## src/rtl/instr_fetch_ctrl_pkg.sv

```systemverilog
// Shared constants and types for the fetch sequencer: instruction encodings,
// fault codes and the fetch state enum.
package riscv_core_pkg;

    localparam logic [31:0] NOP_INSTR    = 32'h0000_0013;
    localparam logic [31:0] EBREAK_INSTR = 32'h0010_0073;

    localparam logic [1:0] FLT_NONE     = 2'b00;
    localparam logic [1:0] FLT_MISALIGN = 2'b01;
    localparam logic [1:0] FLT_RANGE    = 2'b10;

    typedef enum logic [1:0] {
        ST_BOOT  = 2'd0,
        ST_FETCH = 2'd1,
        ST_HALT  = 2'd2
    } fetch_state_t;

endpackage

```

## src/rtl/instr_fetch_ctrl_if.sv

```systemverilog
// Bundle of ROM, redirect, IF/ID handshake and status signals of the fetch sequencer.
// master = fetch controller, slave = surrounding core (ROM, decode, branch unit).
interface instr_fetch_ctrl_if #(parameter int W = 32);
    logic [W-1:0] imem_addr;
    logic [W-1:0] imem_rd;
    logic         redirect_valid;
    logic [W-1:0] redirect_pc;
    logic         if_valid;
    logic         if_ready;
    logic [W-1:0] if_instr;
    logic [W-1:0] if_pc;
    logic         fault;
    logic [1:0]   fault_code;
    logic         halted;
    logic [31:0]  fetch_cnt;

    modport master (
        output imem_addr,
        input  imem_rd,
        input  redirect_valid, redirect_pc,
        output if_valid,
        input  if_ready,
        output if_instr, if_pc, fault, fault_code, halted, fetch_cnt
    );

    modport slave (
        input  imem_addr,
        output imem_rd,
        output redirect_valid, redirect_pc,
        input  if_valid,
        output if_ready,
        input  if_instr, if_pc, fault, fault_code, halted, fetch_cnt
    );
endinterface

```

## src/rtl/instr_fetch_ctrl_pc_next_gen.sv

```systemverilog
// Combinational next-PC select (redirect > advance > hold) and fetch-address checks.
module pc_next_gen #(
    parameter int W     = 32,
    parameter int DEPTH = 256
) (
    input  logic [W-1:0] pc_i,
    input  logic         redirect_valid_i,
    input  logic [W-1:0] redirect_pc_i,
    input  logic         advance_i,
    output logic [W-1:0] pc_d_o,
    output logic         misalign_o,
    output logic         range_err_o
);
    always_comb begin
        pc_d_o = pc_i;
        if (redirect_valid_i)
            pc_d_o = redirect_pc_i;
        else if (advance_i)
            pc_d_o = pc_i + W'(4);
    end

    assign misalign_o  = (pc_i[1:0] != 2'b00);
    assign range_err_o = (pc_i >= W'(DEPTH * 4));
endmodule

```

## src/rtl/instr_fetch_ctrl.sv

```systemverilog
// Fetch sequencer: owns the PC, reads the instruction ROM and feeds decode through
// a one-entry IF/ID register. Optional feature macro: HALT_ON_EBREAK_EN.
module instr_fetch_ctrl
    import riscv_core_pkg::*;
#(
    parameter int           W        = 32,
    parameter logic [W-1:0] RESET_PC = '0,
    parameter int           DEPTH    = 256
) (
    input  logic                clk,
    input  logic                rst,
    instr_fetch_ctrl_if.master  bus
);
    fetch_state_t state_q, state_d;
    logic [W-1:0] pc_q, pc_d;
    logic         if_valid_q, if_valid_d;
    logic [W-1:0] if_instr_q, if_instr_d;
    logic [W-1:0] if_pc_q, if_pc_d;
    logic         fault_q, fault_d;
    logic [1:0]   fault_code_q, fault_code_d;
    logic [31:0]  fetch_cnt_q;

    logic hs, in_fetch, redir, misalign, range_err, flt_hit, capture, ebreak_hit, advance;

    assign hs       = if_valid_q & bus.if_ready;
    assign in_fetch = (state_q == ST_FETCH);
    assign redir    = bus.redirect_valid;
    assign flt_hit  = in_fetch & ~redir & (misalign | range_err);
    assign capture  = in_fetch & ~redir & ~flt_hit & (~if_valid_q | bus.if_ready);

`ifdef HALT_ON_EBREAK_EN
    assign ebreak_hit = capture & (bus.imem_rd == EBREAK_INSTR);
`else
    assign ebreak_hit = 1'b0;
`endif

    // An ebreak is delivered but the PC parks on it so a resume redirect is explicit.
    assign advance = capture & ~ebreak_hit;

    pc_next_gen #(.W(W), .DEPTH(DEPTH)) u_pc_next (
        .pc_i             (pc_q),
        .redirect_valid_i (redir),
        .redirect_pc_i    (bus.redirect_pc),
        .advance_i        (advance),
        .pc_d_o           (pc_d),
        .misalign_o       (misalign),
        .range_err_o      (range_err)
    );

    always_comb begin
        state_d      = state_q;
        if_valid_d   = if_valid_q;
        if_instr_d   = if_instr_q;
        if_pc_d      = if_pc_q;
        fault_d      = fault_q;
        fault_code_d = fault_code_q;
        case (state_q)
            ST_BOOT: state_d = ST_FETCH;
            default: begin
                if (redir) begin
                    state_d      = ST_FETCH;
                    if_valid_d   = 1'b0;
                    fault_d      = 1'b0;
                    fault_code_d = FLT_NONE;
                end else if (flt_hit) begin
                    // The pending word is left to drain; only the fetch stops.
                    state_d      = ST_HALT;
                    fault_d      = 1'b1;
                    fault_code_d = misalign ? FLT_MISALIGN : FLT_RANGE;
                    if (hs) if_valid_d = 1'b0;
                end else if (capture) begin
                    if_valid_d = 1'b1;
                    if_instr_d = bus.imem_rd;
                    if_pc_d    = pc_q;
                    if (ebreak_hit) state_d = ST_HALT;
                end else if (hs) begin
                    if_valid_d = 1'b0;
                end
            end
        endcase
    end

    always_ff @(posedge clk or posedge rst) begin
        if (rst) begin
            state_q      <= ST_BOOT;
            pc_q         <= RESET_PC;
            if_valid_q   <= 1'b0;
            if_instr_q   <= W'(NOP_INSTR);
            if_pc_q      <= '0;
            fault_q      <= 1'b0;
            fault_code_q <= FLT_NONE;
            fetch_cnt_q  <= '0;
        end else begin
            state_q      <= state_d;
            pc_q         <= pc_d;
            if_valid_q   <= if_valid_d;
            if_instr_q   <= if_instr_d;
            if_pc_q      <= if_pc_d;
            fault_q      <= fault_d;
            fault_code_q <= fault_code_d;
            fetch_cnt_q  <= fetch_cnt_q + 32'(hs);
        end
    end

    assign bus.imem_addr  = pc_q;
    assign bus.if_valid   = if_valid_q;
    assign bus.if_instr   = if_instr_q;
    assign bus.if_pc      = if_pc_q;
    assign bus.fault      = fault_q;
    assign bus.fault_code = fault_code_q;
    assign bus.halted     = (state_q == ST_HALT);
    assign bus.fetch_cnt  = fetch_cnt_q;
endmodule

```

## src/flat_wrapper.sv

```systemverilog
// flat-port wrapper written by rule: the top's interface ports become plain ports
module instr_fetch_ctrl_flat import riscv_core_pkg::*;
#(
    parameter int           W        = 32,
    parameter logic [W-1:0] RESET_PC = '0,
    parameter int           DEPTH    = 256
)
  (clk, rst, bus_imem_addr, bus_imem_rd, bus_redirect_valid, bus_redirect_pc, bus_if_valid, bus_if_ready, bus_if_instr, bus_if_pc, bus_fault, bus_fault_code, bus_halted, bus_fetch_cnt);
  instr_fetch_ctrl_if #(.W(W)) bus_i ();
  input  logic clk;
  input  logic rst;
  output wire logic [$bits(bus_i.imem_addr)-1:0] bus_imem_addr;
  input wire logic [$bits(bus_i.imem_rd)-1:0] bus_imem_rd;
  input wire logic [$bits(bus_i.redirect_valid)-1:0] bus_redirect_valid;
  input wire logic [$bits(bus_i.redirect_pc)-1:0] bus_redirect_pc;
  output wire logic [$bits(bus_i.if_valid)-1:0] bus_if_valid;
  input wire logic [$bits(bus_i.if_ready)-1:0] bus_if_ready;
  output wire logic [$bits(bus_i.if_instr)-1:0] bus_if_instr;
  output wire logic [$bits(bus_i.if_pc)-1:0] bus_if_pc;
  output wire logic [$bits(bus_i.fault)-1:0] bus_fault;
  output wire logic [$bits(bus_i.fault_code)-1:0] bus_fault_code;
  output wire logic [$bits(bus_i.halted)-1:0] bus_halted;
  output wire logic [$bits(bus_i.fetch_cnt)-1:0] bus_fetch_cnt;
  assign bus_imem_addr = bus_i.imem_addr;
  assign bus_i.imem_rd = bus_imem_rd;
  assign bus_i.redirect_valid = bus_redirect_valid;
  assign bus_i.redirect_pc = bus_redirect_pc;
  assign bus_if_valid = bus_i.if_valid;
  assign bus_i.if_ready = bus_if_ready;
  assign bus_if_instr = bus_i.if_instr;
  assign bus_if_pc = bus_i.if_pc;
  assign bus_fault = bus_i.fault;
  assign bus_fault_code = bus_i.fault_code;
  assign bus_halted = bus_i.halted;
  assign bus_fetch_cnt = bus_i.fetch_cnt;
  instr_fetch_ctrl #(.W(W), .RESET_PC(RESET_PC), .DEPTH(DEPTH)) u_core (.clk(clk), .rst(rst), .bus(bus_i));
endmodule
```

## config.mk

```make
export PLATFORM = ihp-sg13g2
export DESIGN_NAME = instr_fetch_ctrl_flat
export DESIGN_NICKNAME = d
export VERILOG_FILES = /design/src/rtl/instr_fetch_ctrl_pkg.sv /design/src/rtl/instr_fetch_ctrl_if.sv /design/src/rtl/instr_fetch_ctrl_pc_next_gen.sv /design/src/rtl/instr_fetch_ctrl.sv /design/src/flat_wrapper.sv
export SDC_FILE = /design/constraint.sdc
export NUM_CORES = 1
export LEC_CHECK = 0
export ABC_AREA = 1
export BUFFER_PORTS_ARGS = -buffer_cell sg13g2_buf_2
export CAP_MARGIN = 20
export CORE_ASPECT_RATIO = 1.1
export CORE_UTILIZATION = 28
export CTS_CLUSTER_SIZE = 7
export DETAILED_ROUTE_END_ITERATION = 7
export SYNTH_ARGS = -nofsm -noshare
export SYNTH_HDL_FRONTEND = slang
export SYNTH_SLANG_ARGS = --single-unit
```

## constraint.sdc

```tcl
create_clock -name clk -period 2.85 [get_ports clk]
set_clock_uncertainty 0.15 [all_clocks]
set_input_delay 0.285 -clock clk [delete_from_list [all_inputs] [get_ports clk]]
set_output_delay 0.285 -clock clk [all_outputs]
set_load 0.005 [all_outputs]
```

## ihp-sg13g2_excerpts/config.mk

```make
# Some lines of ihp-sg13g2/config.mk
# The design's config.mk overrides what is set with ?=.
export DONT_USE_CELLS += \
sg13g2_lgcp_1 \
sg13g2_sighold \
sg13g2_slgcp_1 \
sg13g2_dfrbp_2
export MIN_ROUTING_LAYER    ?= Metal2
export MAX_ROUTING_LAYER    ?= Metal5
```

## ihp-sg13g2_excerpts/tech.lef

```lef
# Some lines of ihp-sg13g2/lef/sg13g2_tech.lef
LAYER Metal1
  TYPE ROUTING ;
  DIRECTION HORIZONTAL ;
  PITCH 0.42 ;
  WIDTH 0.16 ;
END Metal1
LAYER Metal2
  TYPE ROUTING ;
  DIRECTION VERTICAL ;
  PITCH 0.48 ;
  WIDTH 0.20 ;
END Metal2
LAYER Metal3
  TYPE ROUTING ;
  DIRECTION HORIZONTAL ;
  PITCH 0.42 ;
  WIDTH 0.20 ;
END Metal3
LAYER Metal4
  TYPE ROUTING ;
  DIRECTION VERTICAL ;
  PITCH 0.48 ;
  WIDTH 0.20 ;
END Metal4
LAYER Metal5
  TYPE ROUTING ;
  DIRECTION HORIZONTAL ;
  PITCH 0.42 ;
  WIDTH 0.20 ;
END Metal5
# Some lines of ihp-sg13g2/lef/sg13g2_stdcell.lef
SITE CoreSite
  CLASS CORE ;
  SIZE 0.48 BY 3.78 ;
END CoreSite
```

## ihp-sg13g2_excerpts/setRC.tcl

```tcl
# Some lines of ihp-sg13g2/setRC.tcl
# kohm/um and pF/um, for estimates until the routed wires are extracted.
set_layer_rc -layer Metal2 -resistance 2.53519E-03 -capacitance 1.69121E-04
set_layer_rc -layer Metal3 -resistance 1.54329E-03 -capacitance 1.82832E-04
set_layer_rc -layer Metal4 -resistance 6.31424E-04 -capacitance 1.66454E-04
set_layer_rc -layer Metal5 -resistance 6.84051E-04 -capacitance 8.57431E-05
set_wire_rc -signal -resistance 2.07259E-03 -capacitance 1.73072E-04
set_wire_rc -clock -resistance 2.48603E-03 -capacitance 1.44812E-04
```

## ihp-sg13g2_excerpts/cells.lib

```liberty
/* Parts of the Liberty data used for synthesis and timing (excerpt, values as in the source).
   Cells: for some kinds of gate, the type with the most total area after synthesis (run 1). Some
   cells of the worst setup path after synthesis (run 1) are included. Delay tables are given for
   some arcs of that path. The other tables are samples, cut to their first index points. Everything
   else is left out. */
/* ihp-sg13g2/lib/sg13g2_stdcell_typ_1p20V_25C.lib */
library (sg13g2_stdcell_typ_1p20V_25C) {
  delay_model : table_lookup;
  capacitive_load_unit (1,pf);
  leakage_power_unit : "1pW";
  time_unit : "1ns";
  voltage_unit : "1V";
  nom_temperature : 25;
  nom_voltage : 1.2;
  operating_conditions (sg13g2_stdcell_typ_1p20V_25C) {
    process : 1;
    temperature : 25;
    voltage : 1.2;
  }
  lu_table_template (TIMING_DELAY_7x7ds1) {
    variable_1 : input_net_transition;
    variable_2 : total_output_net_capacitance;
  }
  power_lut_template (passive_POWER_7x1ds1) {
    variable_1 : input_transition_time;
  }
  cell (sg13g2_dfrbpq_1) {
    area : 48.9888;
    cell_leakage_power : 510.516;
    pin (Q) {
      direction : "output";
      function : "IQ";
    }
    pin (CLK) {
      direction : "input";
      capacitance : 0.00276968;
      internal_power () {
        rise_power (passive_POWER_7x1ds1) {
          index_1 ("0.0186, 0.0966, 0.174");
          values ( \
            "0.0110468, 0.0106605, 0.0106869" \
          );
        }
      }
    }
    pin (D) {
      direction : "input";
      capacitance : 0.00141962;
    }
    pin (RESET_B) {
      direction : "input";
      capacitance : 0.00508666;
    }
    ff (IQ,IQN) {
      clear : "RESET_B'";
      clocked_on : "CLK";
      next_state : "D";
    }
  }
  cell (sg13g2_mux2_1) {
    area : 18.144;
    cell_leakage_power : 246.339;
    pin (X) {
      direction : "output";
      function : "(!S*A0)+(S*A1)";
    }
    pin (A0) {
      direction : "input";
      capacitance : 0.00278055;
    }
    pin (A1) {
      direction : "input";
      capacitance : 0.00288461;
    }
    pin (S) {
      direction : "input";
      capacitance : 0.00505031;
    }
  }
  cell (sg13g2_nand2_1) {
    area : 7.2576;
    cell_leakage_power : 81.2456;
    pin (Y) {
      direction : "output";
      function : "!(A*B)";
      timing () {
        related_pin : "B";
        timing_sense : negative_unate;
        timing_type : combinational;
        cell_rise (TIMING_DELAY_7x7ds1) {
          index_1 ("0.0186, 0.0966, 0.174, 0.3294, 0.6408, 1.263, 2.5074");
          index_2 ("0.001, 0.0234, 0.039, 0.0648, 0.108, 0.18, 0.3");
          values ( \
            "0.0264791, 0.090237, 0.133536, 0.204924, 0.324401, 0.523744, 0.855106", \
            "0.0522366, 0.133473, 0.178013, 0.249646, 0.36911, 0.568743, 0.899858", \
            "0.0659379, 0.1681, 0.217453, 0.29175, 0.411651, 0.610547, 0.942475", \
            "0.0840519, 0.222351, 0.284003, 0.369849, 0.497313, 0.699015, 1.03054", \
            "0.106256, 0.301444, 0.384298, 0.495999, 0.649235, 0.869541, 1.20945", \
            "0.131124, 0.403961, 0.522651, 0.673976, 0.877915, 1.15026, 1.53505", \
            "0.154918, 0.530652, 0.699457, 0.919187, 1.20134, 1.57142, 2.06205" \
          );
        }
      }
    }
    pin (A) {
      direction : "input";
      capacitance : 0.00288593;
    }
    pin (B) {
      direction : "input";
      capacitance : 0.00297812;
    }
  }
  cell (sg13g2_nand3_1) {
    area : 9.072;
    pin (Y) {
      direction : "output";
      function : "!(A*B*C)";
      timing () {
        related_pin : "A";
        timing_sense : negative_unate;
        timing_type : combinational;
        cell_fall (TIMING_DELAY_7x7ds1) {
          index_1 ("0.0186, 0.0966, 0.174, 0.3294, 0.6408, 1.263, 2.5074");
          index_2 ("0.001, 0.0234, 0.039, 0.0648, 0.108, 0.18, 0.3");
          values ( \
            "0.0439296, 0.180243, 0.273306, 0.426913, 0.684112, 1.11264, 1.82685", \
            "0.0694206, 0.217081, 0.310674, 0.464647, 0.722055, 1.15111, 1.86538", \
            "0.0856332, 0.252329, 0.347774, 0.502035, 0.759518, 1.18809, 1.90242", \
            "0.108146, 0.311207, 0.416124, 0.575859, 0.834069, 1.2623, 1.97746", \
            "0.140848, 0.401689, 0.527262, 0.708536, 0.98259, 1.41476, 2.12781", \
            "0.187646, 0.531913, 0.692326, 0.915855, 1.23504, 1.70455, 2.43509", \
            "0.254861, 0.712685, 0.926169, 1.21319, 1.61689, 2.17871, 2.99382" \
          );
        }
      }
    }
    pin (A) {
      direction : "input";
      capacitance : 0.00287977;
    }
    pin (B) {
      direction : "input";
      capacitance : 0.00300949;
    }
    pin (C) {
      direction : "input";
      capacitance : 0.00297917;
    }
  }
  cell (sg13g2_nor3_2) {
    area : 16.3296;
    pin (Y) {
      direction : "output";
      function : "!(A+B+C)";
      timing () {
        related_pin : "C";
        timing_sense : negative_unate;
        timing_type : combinational;
        cell_rise (TIMING_DELAY_7x7ds1) {
          index_1 ("0.0186, 0.0966, 0.174, 0.3294, 0.6408, 1.263, 2.5074");
          index_2 ("0.001, 0.0468, 0.078, 0.1296, 0.216, 0.36, 0.6");
          values ( \
            "0.0462979, 0.253526, 0.390759, 0.617562, 0.997037, 1.62928, 2.68308", \
            "0.0695274, 0.282839, 0.420789, 0.648393, 1.02916, 1.66096, 2.71514", \
            "0.0837911, 0.313448, 0.451341, 0.678827, 1.05892, 1.69223, 2.74592", \
            "0.103388, 0.372808, 0.514885, 0.74282, 1.1224, 1.75539, 2.80949", \
            "0.131708, 0.469908, 0.631673, 0.872589, 1.25616, 1.88833, 2.94145", \
            "0.171893, 0.606864, 0.806901, 1.08925, 1.50625, 2.1514, 3.20189", \
            "0.229713, 0.794729, 1.05377, 1.40776, 1.91268, 2.63493, 3.73142" \
          );
        }
      }
    }
    pin (A) {
      direction : "input";
      capacitance : 0.00575969;
    }
    pin (B) {
      direction : "input";
      capacitance : 0.0057518;
    }
    pin (C) {
      direction : "input";
      capacitance : 0.00557185;
    }
  }
}
```

Use of the excerpt's cells after synthesis (run 1)
{ "synth_cells_by_type": {"columns": ["cell", "n", "total_area_um2"], "rows": [
  ["dfrbpq_1", 134, 6564.5],
  ["mux2_1", 32, 580.6],
  ["nand2_1", 59, 428.2],
  ["nand3_1", 20, 181.4],
  ["nor3_2", 6, 98.0],
  ["other types (15)", 218, 1870.5],
  ["total", 469, 9723.3]
]} }

Worst setup path after synthesis (run 1), arc by arc
No wires, ideal clock.
{ "synth_path_start": {"path_kind": "input port to flip-flop", "port_arrival_ns": 0.2850} }
{ "synth_arcs": {"columns": ["cell", "pins", "edges", "input_slew_ns", "output_load_pF", "cell_delay_ns", "t_out_ns"], "rows": [
  ["nand2_2", "B -> Y", "rise -> fall", 0.0000, 0.0136, 0.0545, 0.3395],
  ["nor3_2", "C -> Y", "fall -> rise", 0.0611, 0.0137, 0.1172, 0.4566],
  ["nand4_1", "A -> Y", "rise -> fall", 0.1255, 0.0159, 0.2173, 0.6739],
  ["nor3_2", "C -> Y", "fall -> rise", 0.2136, 0.0170, 0.1726, 0.8466],
  ["nand4_1", "A -> Y", "rise -> fall", 0.1649, 0.0136, 0.2118, 1.0584],
  ["nor3_2", "C -> Y", "fall -> rise", 0.1970, 0.0170, 0.1691, 1.2275],
  ["nand4_1", "A -> Y", "rise -> fall", 0.1625, 0.0136, 0.2110, 1.4385],
  ["nor3_2", "C -> Y", "fall -> rise", 0.1967, 0.0137, 0.1517, 1.5902],
  ["nand4_1", "A -> Y", "rise -> fall", 0.1434, 0.0183, 0.2451, 1.8353],
  ["nor3_2", "C -> Y", "fall -> rise", 0.2396, 0.0170, 0.1782, 2.0135],
  ["nand3_1", "A -> Y", "rise -> fall", 0.1685, 0.0162, 0.1964, 2.2099],
  ["nor3_2", "C -> Y", "fall -> rise", 0.1717, 0.0111, 0.1341, 2.3440],
  ["nand3_1", "A -> Y", "rise -> fall", 0.1258, 0.0029, 0.0884, 2.4324],
  ["nand2_1", "B -> Y", "fall -> rise", 0.0670, 0.0014, 0.0438, 2.4762]
]} }
{ "synth_capture": {"arrival_ns": 2.4762, "t_required_ns": 2.5813, "path_slack_ns": 0.1050} }

==> results of run 1 <==
sequential cells by signal, summed over array words and instances, names as in the netlist:
| register | count |
|---|---|
| u_core.bus.fetch_cnt | 32 |
| u_core.bus.if_instr | 32 |
| u_core.bus.if_pc | 32 |
| u_core.bus.imem_addr | 32 |
| u_core.bus.fault_code | 2 |
| u_core.state_q | 2 |
| u_core.bus.fault | 1 |
| u_core.bus.if_valid | 1 |
metrics by stage:
step	cell area, um2	setup TNS [ns]	util, %	instances
after global routing	14600	-0.247	42.7	848
after global placement	11800	0	34.5	700
after detailed placement	11800	0	34.5	700
after floorplan	9730	0	-	469
after CTS	14400	0	42.1	820
final	14600	-0.000372	42.7	848
worst paths after layout:
path / startpoint / end / slack [ns]
setup / recovery: u_core.bus.if_valid$_DFFE_PP0N_ / u_core.bus.fetch_cnt[16]$_DFF_PP0_ / -0.0004
max in group asynchronous: rst / u_core.bus.imem_addr[30]$_DFFE_PP0P_ / 1.76
hold / removal: bus_redirect_valid / u_core.bus.imem_addr[1]$_DFFE_PP0P_ / 0.04
setup reg to reg: u_core.bus.if_valid$_DFFE_PP0N_ / u_core.bus.fetch_cnt[16]$_DFF_PP0_ / -0.0004
hold reg to reg: u_core.bus.if_pc[18]$_DFFE_PP0P_ / u_core.bus.if_pc[18]$_DFFE_PP0P_ / 0.12
min in group asynchronous: rst / u_core.bus.fetch_cnt[18]$_DFF_PP0_ / 0.05
metal layers:
layer   global-route usage (%)  wire length, um
Metal2                    15.1            12700
Metal3                    10.7            11000
Metal5                       0                0
Metal4                  0.0618              145
what timing repair did:
action | CTS | global route
resized for setup | 0 | 1
endpoints found under the setup margin | 0 | 5
hold buffers | 65 | 0
setup buffers | 0 | 29
hold endpoints to repair | 65 | 0
cells by family (layout without fill, tap and decap cells):
kind of cell    count (synthesis)  count (layout)  share of synthesized area, %
compound gates                 54              54                          5.09
xor+xnor                       23              23                          3.43
buf+inv                        71             450                          4.24
flops                         134             134                          67.5
mux                            32              32                          5.97
simple gates                  155             155                          13.8
where the power goes:
part,switching [mW],internal [mW]
Combinational,0.131,0.153
Clock,0.693,1.67
Sequential,0.0316,2.62
Total,0.856,4.44
layout by cell type, fill, tap and decap left out, types with 2 or more instances in the layout:
| master | count |
|---|---|
| nor3_2 | 6 |
| a22oi_1 | 3 |
| xor2_1 | 11 |
| nor3_1 | 2 |
| nand2_1 | 59 |
| xnor2_1 | 12 |
| buf_2 | 201 |
| nand4_1 | 9 |
| buf_16 | 16 |
| o21ai_1 | 44 |
| nor4_1 | 3 |
| dfrbpq_1 | 134 |
| and2_1 | 2 |
| inv_1 | 62 |
| nor2b_1 | 35 |
| nand2b_1 | 2 |
| mux2_1 | 32 |
| nor2_1 | 16 |
| a21oi_1 | 7 |
| buf_8 | 33 |
| nand3_1 | 20 |
| buf_1 | 71 |
| dlygate4sd3_1 | 64 |
synthesized netlist by cell type, types with 9 or more instances:
cell type	n	area share (%)
nor2b_1	35	3.3
o21ai_1	44	4.1
nand4_1	9	1.0
xnor2_1	12	1.8
nand2_1	59	4.4
mux2_1	32	6.0
inv_1	57	3.2
xor2_1	11	1.6
nand3_1	20	1.9
buf_1	14	1.0
dfrbpq_1	134	68
nor2_1	16	1.2
final cells by class:
type / instances / area [um2]
clock buffers: 49 / 1500
repair buffers: 338 / 3410
fillers: 1984 / 19600
multi-input cells: 264 / 2750
clock inverters: 6 / 32.7
flip-flops and latches: 134 / 6560
inverters: 57 / 312
==> metrics.txt, run 1 <==
GRT Total Usage=between 6 and 7%; Pins Over Slew Limit=0; Arrival @ worst endpoint=just under 3 ns; crit path kind=reg2reg; Fin Hold WS=around 0.042 ns; placement row count=51; IO Port Bufs=200; Num CTS Buffers=49; CP Max Fanout=4; Main synth FF type=dfrbpq_1; synthesized area=~9700 um2; most used cell, CP=buf_1; pre-CTS WS=0.0176 ns; crit path max-delay cell type=dfrbpq_1; TritonCTS Sinks=134; status=finished, violations left; synth unique cells=20; fraction of layout cells with a size suffix above 1=30.5%; Final Hold Violating Endpoints=0; Initial DRT Pass Iterations=4; initial antenna violation count=0; global-route wire length before repair=34700 um; worst slew pin tran=between 0.3 and 0.4 ns; clk buf depth=3; die width=213 um; Starting Density=28.5%; pin count of the biggest net entering global routing=17; DR vias/cell=5.19; endpoints failing setup=1; Post-DP HPWL=between 15000 and 20000 um; max-cap violation count=0; CTS tree=done; layout overhead on the synthesized area=49.9%; Min-Delay Path Depth=2; Die Y=230 um; die area=~49000 um2; vias in the first global route=4728; Worst Reg-to-Reg Cells=25; drt total wl=23800 um; max-fanout violation count=1; ANT nets after route=0; pwr dens=about 360 nW/um2; Core ar.=34100 um2; static leakage=1360 nW; ANT cells=0; Cells after Synth=approximately 470; fin nets=912; CTS clk-pin slew, worst paths=roughly 0.030 ns; CTS H-Tree Depth=5; root buf cell=buf_8; crit path launch type=flip-flop; I/O pins=201; DR iter-0 viols=189; Residual DRC=0; Slew HR=87.1%; Worst Setup End Kind=flip-flop; WP buf/inv=16; Avg Inst Size Synth=20.7 um2; Min-Delay Path Class=in2reg; Synthesis Warnings=1; slowest cell delay on critical path=0.21 ns; Final Power=5.30 mW; final worst path period need=2.85 ns; part of the cycle the worst path needs=100%; CP top delay family=buffers and inverters; Fmax=351 MHz; fraction of the yosys area taken by sequential cells=between 60 and 70%; total gr overflow=0; placer congestion estimate=0.537; Critical Path RT=2.95 ns; total vias in the final route=between 4000 and 5000; synthesized flop and latch total=134; tapcell count=0; syn_nets=537; VDD IR max=approximately 4800 uV; Clock Latency Late Sink=between 0.3 and 0.4 ns; number of stages on the worst setup path=25; post-route worst setup slack=-0.000372 ns; failing checks=max-fanout violations, negative setup slack; drt wl/cell=roughly 28 um
Note: power is estimated with default switching activity, not from simulation.
==> run 2: changes to the inputs <==
--- a/config.mk
+++ b/config.mk
@@ -14,4 +14,5 @@
 export DETAILED_ROUTE_END_ITERATION = 7
 export SYNTH_ARGS = -nofsm -noshare
 export SYNTH_HDL_FRONTEND = slang
+export SYNTH_HIERARCHICAL = 1
 export SYNTH_SLANG_ARGS = --single-unit
==> metrics.txt, run 2 <==
Avg Inst Size Synth=between 15 and 20 um2; final worst path period need=approximately 2.6 ns; Final Hold Violating Endpoints=0; vias in the first global route=5267; status=finished, violations left; TritonCTS Sinks=134; fin nets=962; reg2reg start=u_core/bus.imem_addr[11]$_DFF_PP0_; root buf cell=buf_8; placer congestion estimate=0.546; die area=approximately 53000 um2; Core ar.=37000 um2; failing checks=max-fanout violations; placement row count=53; gr busiest metal=Metal2; crit path launch type=flip-flop; Arrival @ worst endpoint=2.67 ns; CTS tree=done; VDD IR max=4010 uV; Clock Latency Late Sink=0.38 ns; GRT Total Usage=6.75%; fraction of the yosys area taken by sequential cells=between 60% and 70%; Flop pwr share=50.1%; Fmax=around 390 MHz; CP Max Fanout=5; ANT cells=0; crit path kind=reg2reg; Starting Density=28.6%; pwr dens=around 340 nW/um2; most frequent cells after synthesis=dfrbpq_1, inv_1, nand2_1, mux2_1, o21ai_1; crit path from=u_core/bus.imem_addr[11]$_DFF_PP0_; initial antenna violation count=0; Initial DRT Pass Iterations=4; clk buf depth=3; library cell with the largest summed area after synthesis=dfrbpq_1; Setup TNS=0 ns; Num CTS Buffers=between 40 and 50; pin count of the biggest net entering global routing=17; max-cap violation count=0; synthesized area=10600 um2; Slew HR=between 80 and 90%; Final Power=5.26 mW; worst slew pin tran=about 0.31 ns; Die Y=239 um; drt wl/cell=29.7 um; max-fanout violation count=1; Post-Layout Inst Area=roughly 15000 um2; area share of the largest cell type after synthesis=62.0%; post-route worst setup slack=0.263 ns; CTS H-Tree Depth=5; Pint=about 4.4 mW; syn_nets=603; Post-DP HPWL=20300 um; Synthesis Warnings=5; fraction of layout cells with a size suffix above 1=30.2%; Main synth FF type=dfrbpq_1; most frequent cells in the layout=buf_2, dfrbpq_1, inv_1; Cells after Synth=535; DR iter-0 viols=240; Min-Delay Path Class=in2reg; layout overhead on the synthesized area=44.7%; switching power=roughly 0.86 mW; Net Sw Frac=16.3%; RSZ-0062 raised after global routing=false; grt Metal3 use=10.8%; HP Start=bus_redirect_valid; synth unique cells=27; DR vias/cell=5.43; synthesized flop and latch total=roughly 130; Residual DRC=0; CTS clk-pin slew, worst paths=0.02 ns; total vias in the final route=4877; total gr overflow=0; die width=220 um; part of the cycle the worst path needs=90.8%; synth top area cells=dfrbpq_1, mux2_1, nand2_1, inv_1, o21ai_1; Core Util, Final=41.4%; tapcell count=0; global-route wire length before repair=40200 um; pre-CTS WS=~0.15 ns; fillers=about 2200; IO Port Bufs=200; Combinational Power Share=5.1%; I/O pins=201; Worst Setup End Kind=flip-flop; most common library cell in the layout ignoring fill and taps=buf_2; static leakage=1480 nW; dpl cell area=12600 um2; GR Util Metal4=less than 1%; ANT nets after route=0; Critical Path RT=2.93 ns; Metal2 Track Usage GR=16.6%; Pins Over Slew Limit=0; drt total wl=26700 um; most common cell in the netlist=dfrbpq_1; endpoints failing setup=0; clock network power share=44.8%
[run 2: cell count changes after synthesis, moves of 4 or more]
| cell | delta |
|---|---|
| a21oi_1 | +5 |
| nand2b_1 | +8 |
| inv_1 | +10 |
| mux2_1 | +29 |
| nor2b_1 | -25 |
| o21ai_1 | -4 |
| nand2_1 | +7 |
| nor4_1 | +4 |
| nor2_1 | +13 |
| nand2_2 | +5 |
[run 2: what timing repair did]
| item | CTS | global route |
|---|---|---|
| hold buffers | 66 | 0 |
| endpoints found under the hold margin | 66 | 0 |
| setup buffers | 0 | 8 |
| resized for setup | 0 | 1 |
| endpoints found under the setup margin | 0 | 14 |
[run 2: area by class of cell]
type	count	area (um2)	share of cell area, %
flip-flops and latches	134	6560	42.9
repair buffers	323	3320	21.7
inverters	67	367	2.39
clock inverters	6	32.7	0.213
multi-input cells	319	3530	23.0
clock buffers	49	1500	9.82
[run 2: metal layers]
metal	share of wire, %	wire [um]	vias up
Metal5	0	0	-
Metal4	2.1	559	0
Metal3	45	12100	51
Metal2	53	14100	2233
Metal1	-	-	2593
[run 2: power by group through the flow]
stage	clock [mW]	sequential [mW]	combinational (mW)
after detailed placement	0	2.65	0.213
after global routing	2.49	2.64	0.299
final	2.36	2.63	0.268
after global placement	0	2.65	0.215
after floorplan	0	2.65	0.0883
after CTS	2.39	2.63	0.271
[run 2: worst paths after layout]
path / to / slack, ns / depth (start not counted)
worst max-delay path: u_core/bus.imem_addr[30]$_DFF_PP0_ / 0.26 / 17
worst min-delay path: u_core/state_q[1]$_DFFE_PP0P_ / 0.05 / 2
worst max register to register: u_core/bus.imem_addr[30]$_DFF_PP0_ / 0.26 / 17
worst min register to register: u_core/bus.fault_code[1]$_DFFE_PP0P_ / 0.14 / 2
max in group asynchronous: u_core/bus.fetch_cnt[29]$_DFF_PP0_ / 1.36 / 6
min in group asynchronous: u_core/bus.if_instr[5]$_DFFE_PP0P_ / 0.40 / 3
[run 2: stage by stage]
stage               instances  hold WS, ns
detailed placement        769        0.134
CTS                       890       0.0523
floorplan                 535        0.126
finish                    898       0.0494
global route              898        0.127
global placement          769        0.134
[run 2: kinds of logic after synthesis]
group,share of synthesized area [%]
simple gates,14.7
compound gates,4.92
flops,62.0
buf+inv,4.70
xor+xnor,3.15
mux,10.5
[run 2: critical path, stage by stage (launching register included)]
cell and delay [ns]:
dfrbpq_1 0.21, nor4_1 0.19, and4_1 0.19, nand4_1 0.10, nor2_1 0.11, nand2_1 0.10, nor2b_2 0.10, nand2_2 0.09
nor2_2 0.08, nand4_1 0.14, nor3_2 0.18, nand2_2 0.10, nor3_2 0.13, nand3_1 0.19, buf_4 0.13, nor2b_2 0.08
a21oi_1 0.08, o21ai_1 0.09
==> run 3: changes to the inputs <==
--- a/config.mk
+++ b/config.mk
@@ -12,6 +12,8 @@
 export CORE_UTILIZATION = 28
 export CTS_CLUSTER_SIZE = 7
 export DETAILED_ROUTE_END_ITERATION = 7
+export MAX_ROUTING_LAYER = Metal4
+export RECOVER_POWER = 50
 export SYNTH_ARGS = -nofsm -noshare
 export SYNTH_HDL_FRONTEND = slang
 export SYNTH_HIERARCHICAL = 1
==> metrics.txt, run 3 (synthesis gave the netlist of run 2 again) <==
status=finished, violations left; failing checks=max-fanout violations; initial antenna violation count=0; DR iter-0 viols=about 170; crit path kind=in2reg; area of the multi-input gates=3530 um2; Worst Setup End Kind=flip-flop; Num CTS Buffers=49; max-cap violation count=0; Die Y=239 um; die area=52600 um2; RSZ-0062 raised after global routing=false; placement row count=53; GRT Total Usage=9.31%; I/O pins=201; CTS H-Tree Depth=5; drt total wl=26600 um; Core ar.=between 30000 and 40000 um2; Starting Density=between 20% and 30%; die width=220 um; Residual DRC=0; DR vias/cell=5.49; fraction of layout cells with a size suffix above 1=15.1%; final worst path period need=2.57 ns; static leakage=1480 nW; ANT cells=0; pwr dens=roughly 350 nW/um2; crit path launch type=primary input; Min-Delay Path Class=in2reg; Initial DRT Pass Iterations=4; pin count of the biggest net entering global routing=17; most common library cell in the layout ignoring fill and taps=buf_1; endpoints failing setup=0; placer congestion estimate=just under 0.7; Slew HR=around 87%; TritonCTS Sinks=between 100 and 150; tapcell count=0; Fmax=389 MHz; IO Port Bufs=200; ANT nets after route=0; DRT Metal2 WL=roughly 14000 um; root buf cell=buf_8; Pins Over Slew Limit=0; CTS clk-pin slew, worst paths=around 0.020 ns; drt wl/cell=29.6 um; DR WL Metal3=approximately 12000 um; most frequent cells in the layout=buf_1, dfrbpq_1, inv_1; CTS tree=done; CP Max Fanout=6; WL Metal4=334 um; Final Power=5.24 mW; Clock Latency Late Sink=0.38 ns; Arrival @ worst endpoint=2.65 ns; global-route wire length before repair=40200 um; clk buf depth=3; part of the cycle the worst path needs=around 90%; Setup TNS=0 ns; vias in the first global route=5318; Post-DP HPWL=20300 um; Critical Path RT=2.93 ns; fillers=2281; fin nets=962; register area=6560 um2; worst slew pin tran=0.314 ns; Final Hold Violating Endpoints=0; total gr overflow=0; max layer used=Metal4; max-fanout violation count=1; VDD IR max=around 4000 uV; total vias in the final route=about 4900; layout overhead on the synthesized area=42.4%
## run 3: cell count changes in the layout (fill, tap and decap cells not counted)
cell,change
buf_2,-134
inv_2,-1
buf_1,+134
inv_1,+1
## run 3: report_power, final
part / internal (mW) / switching, mW
registers: 2.60 / 0.0386
clock network: 1.67 / 0.683
logic: 0.128 / 0.129
## run 3: metrics by stage
stage                     instance area (um2)  hold slack [ns]  util [%]  std cells  setup slack [ns]
after floorplan                         10600            0.126         -        535            0.0405
after global placement                  12600            0.134      34.1        769             0.217
after detailed placement                12600            0.134      34.1        769             0.155
after CTS                               15200           0.0523      41.2        890             0.137
after global routing                    15100            0.127      40.7        898           0.00690
final                                   15100           0.0502      40.7        898             0.279
## run 3: per-layer routing
layer	global-route usage (%)	vias up
Metal1	-	2598
Metal2	16.6	2286
Metal3	10.8	43
Metal4	0.197	0
Metal5	-	-
## run 3: path summary, 6_finish.rpt
check,startpoint,end,slack (ns),depth (start not counted)
max,bus_if_ready,u_core/bus.fetch_cnt[30]$_DFF_PP0_,0.28,17
max in group asynchronous,rst,u_core/bus.fetch_cnt[30]$_DFF_PP0_,1.29,6
max reg2reg,u_core/bus.imem_addr[11]$_DFF_PP0_,u_core/bus.imem_addr[30]$_DFF_PP0_,0.30,17
min,bus_redirect_valid,u_core/state_q[1]$_DFFE_PP0P_,0.05,2
min in group asynchronous,rst,u_core/bus.if_instr[5]$_DFFE_PP0P_,0.47,3
min reg2reg,u_core/bus.fault_code[1]$_DFFE_PP0P_,u_core/bus.fault_code[1]$_DFFE_PP0P_,0.14,2
## run 3: repair_timing
action	CTS	global route
resized for setup	0	1
hold buffers	66	0
setup buffers	0	8
setup endpoints to repair	0	14
hold endpoints to repair	66	0
## run 3: worst max-delay path, stage by stage
cell,delay (ns)
dlygate4sd3_1,0.35
buf_1,0.09
nand2_2,0.08
nor3_2,0.14
nand4_1,0.18
nor3_2,0.11
nand4_1,0.21
nor3_2,0.17
nand4_1,0.13
buf_2,0.12
nor3_2,0.10
nand4_1,0.15
buf_4,0.12
nor3_2,0.20
nand2_2,0.09
nor2_1,0.07
a21oi_1,0.04
## run 3: cell type report
type,instances,share of cell area [%]
Clock buffer,49,9.98
Clock inverter,6,0.217
Inverter,67,2.42
Multi-Input combinational cell,319,23.4
Sequential cell,134,43.6
Timing Repair Buffer,323,20.4
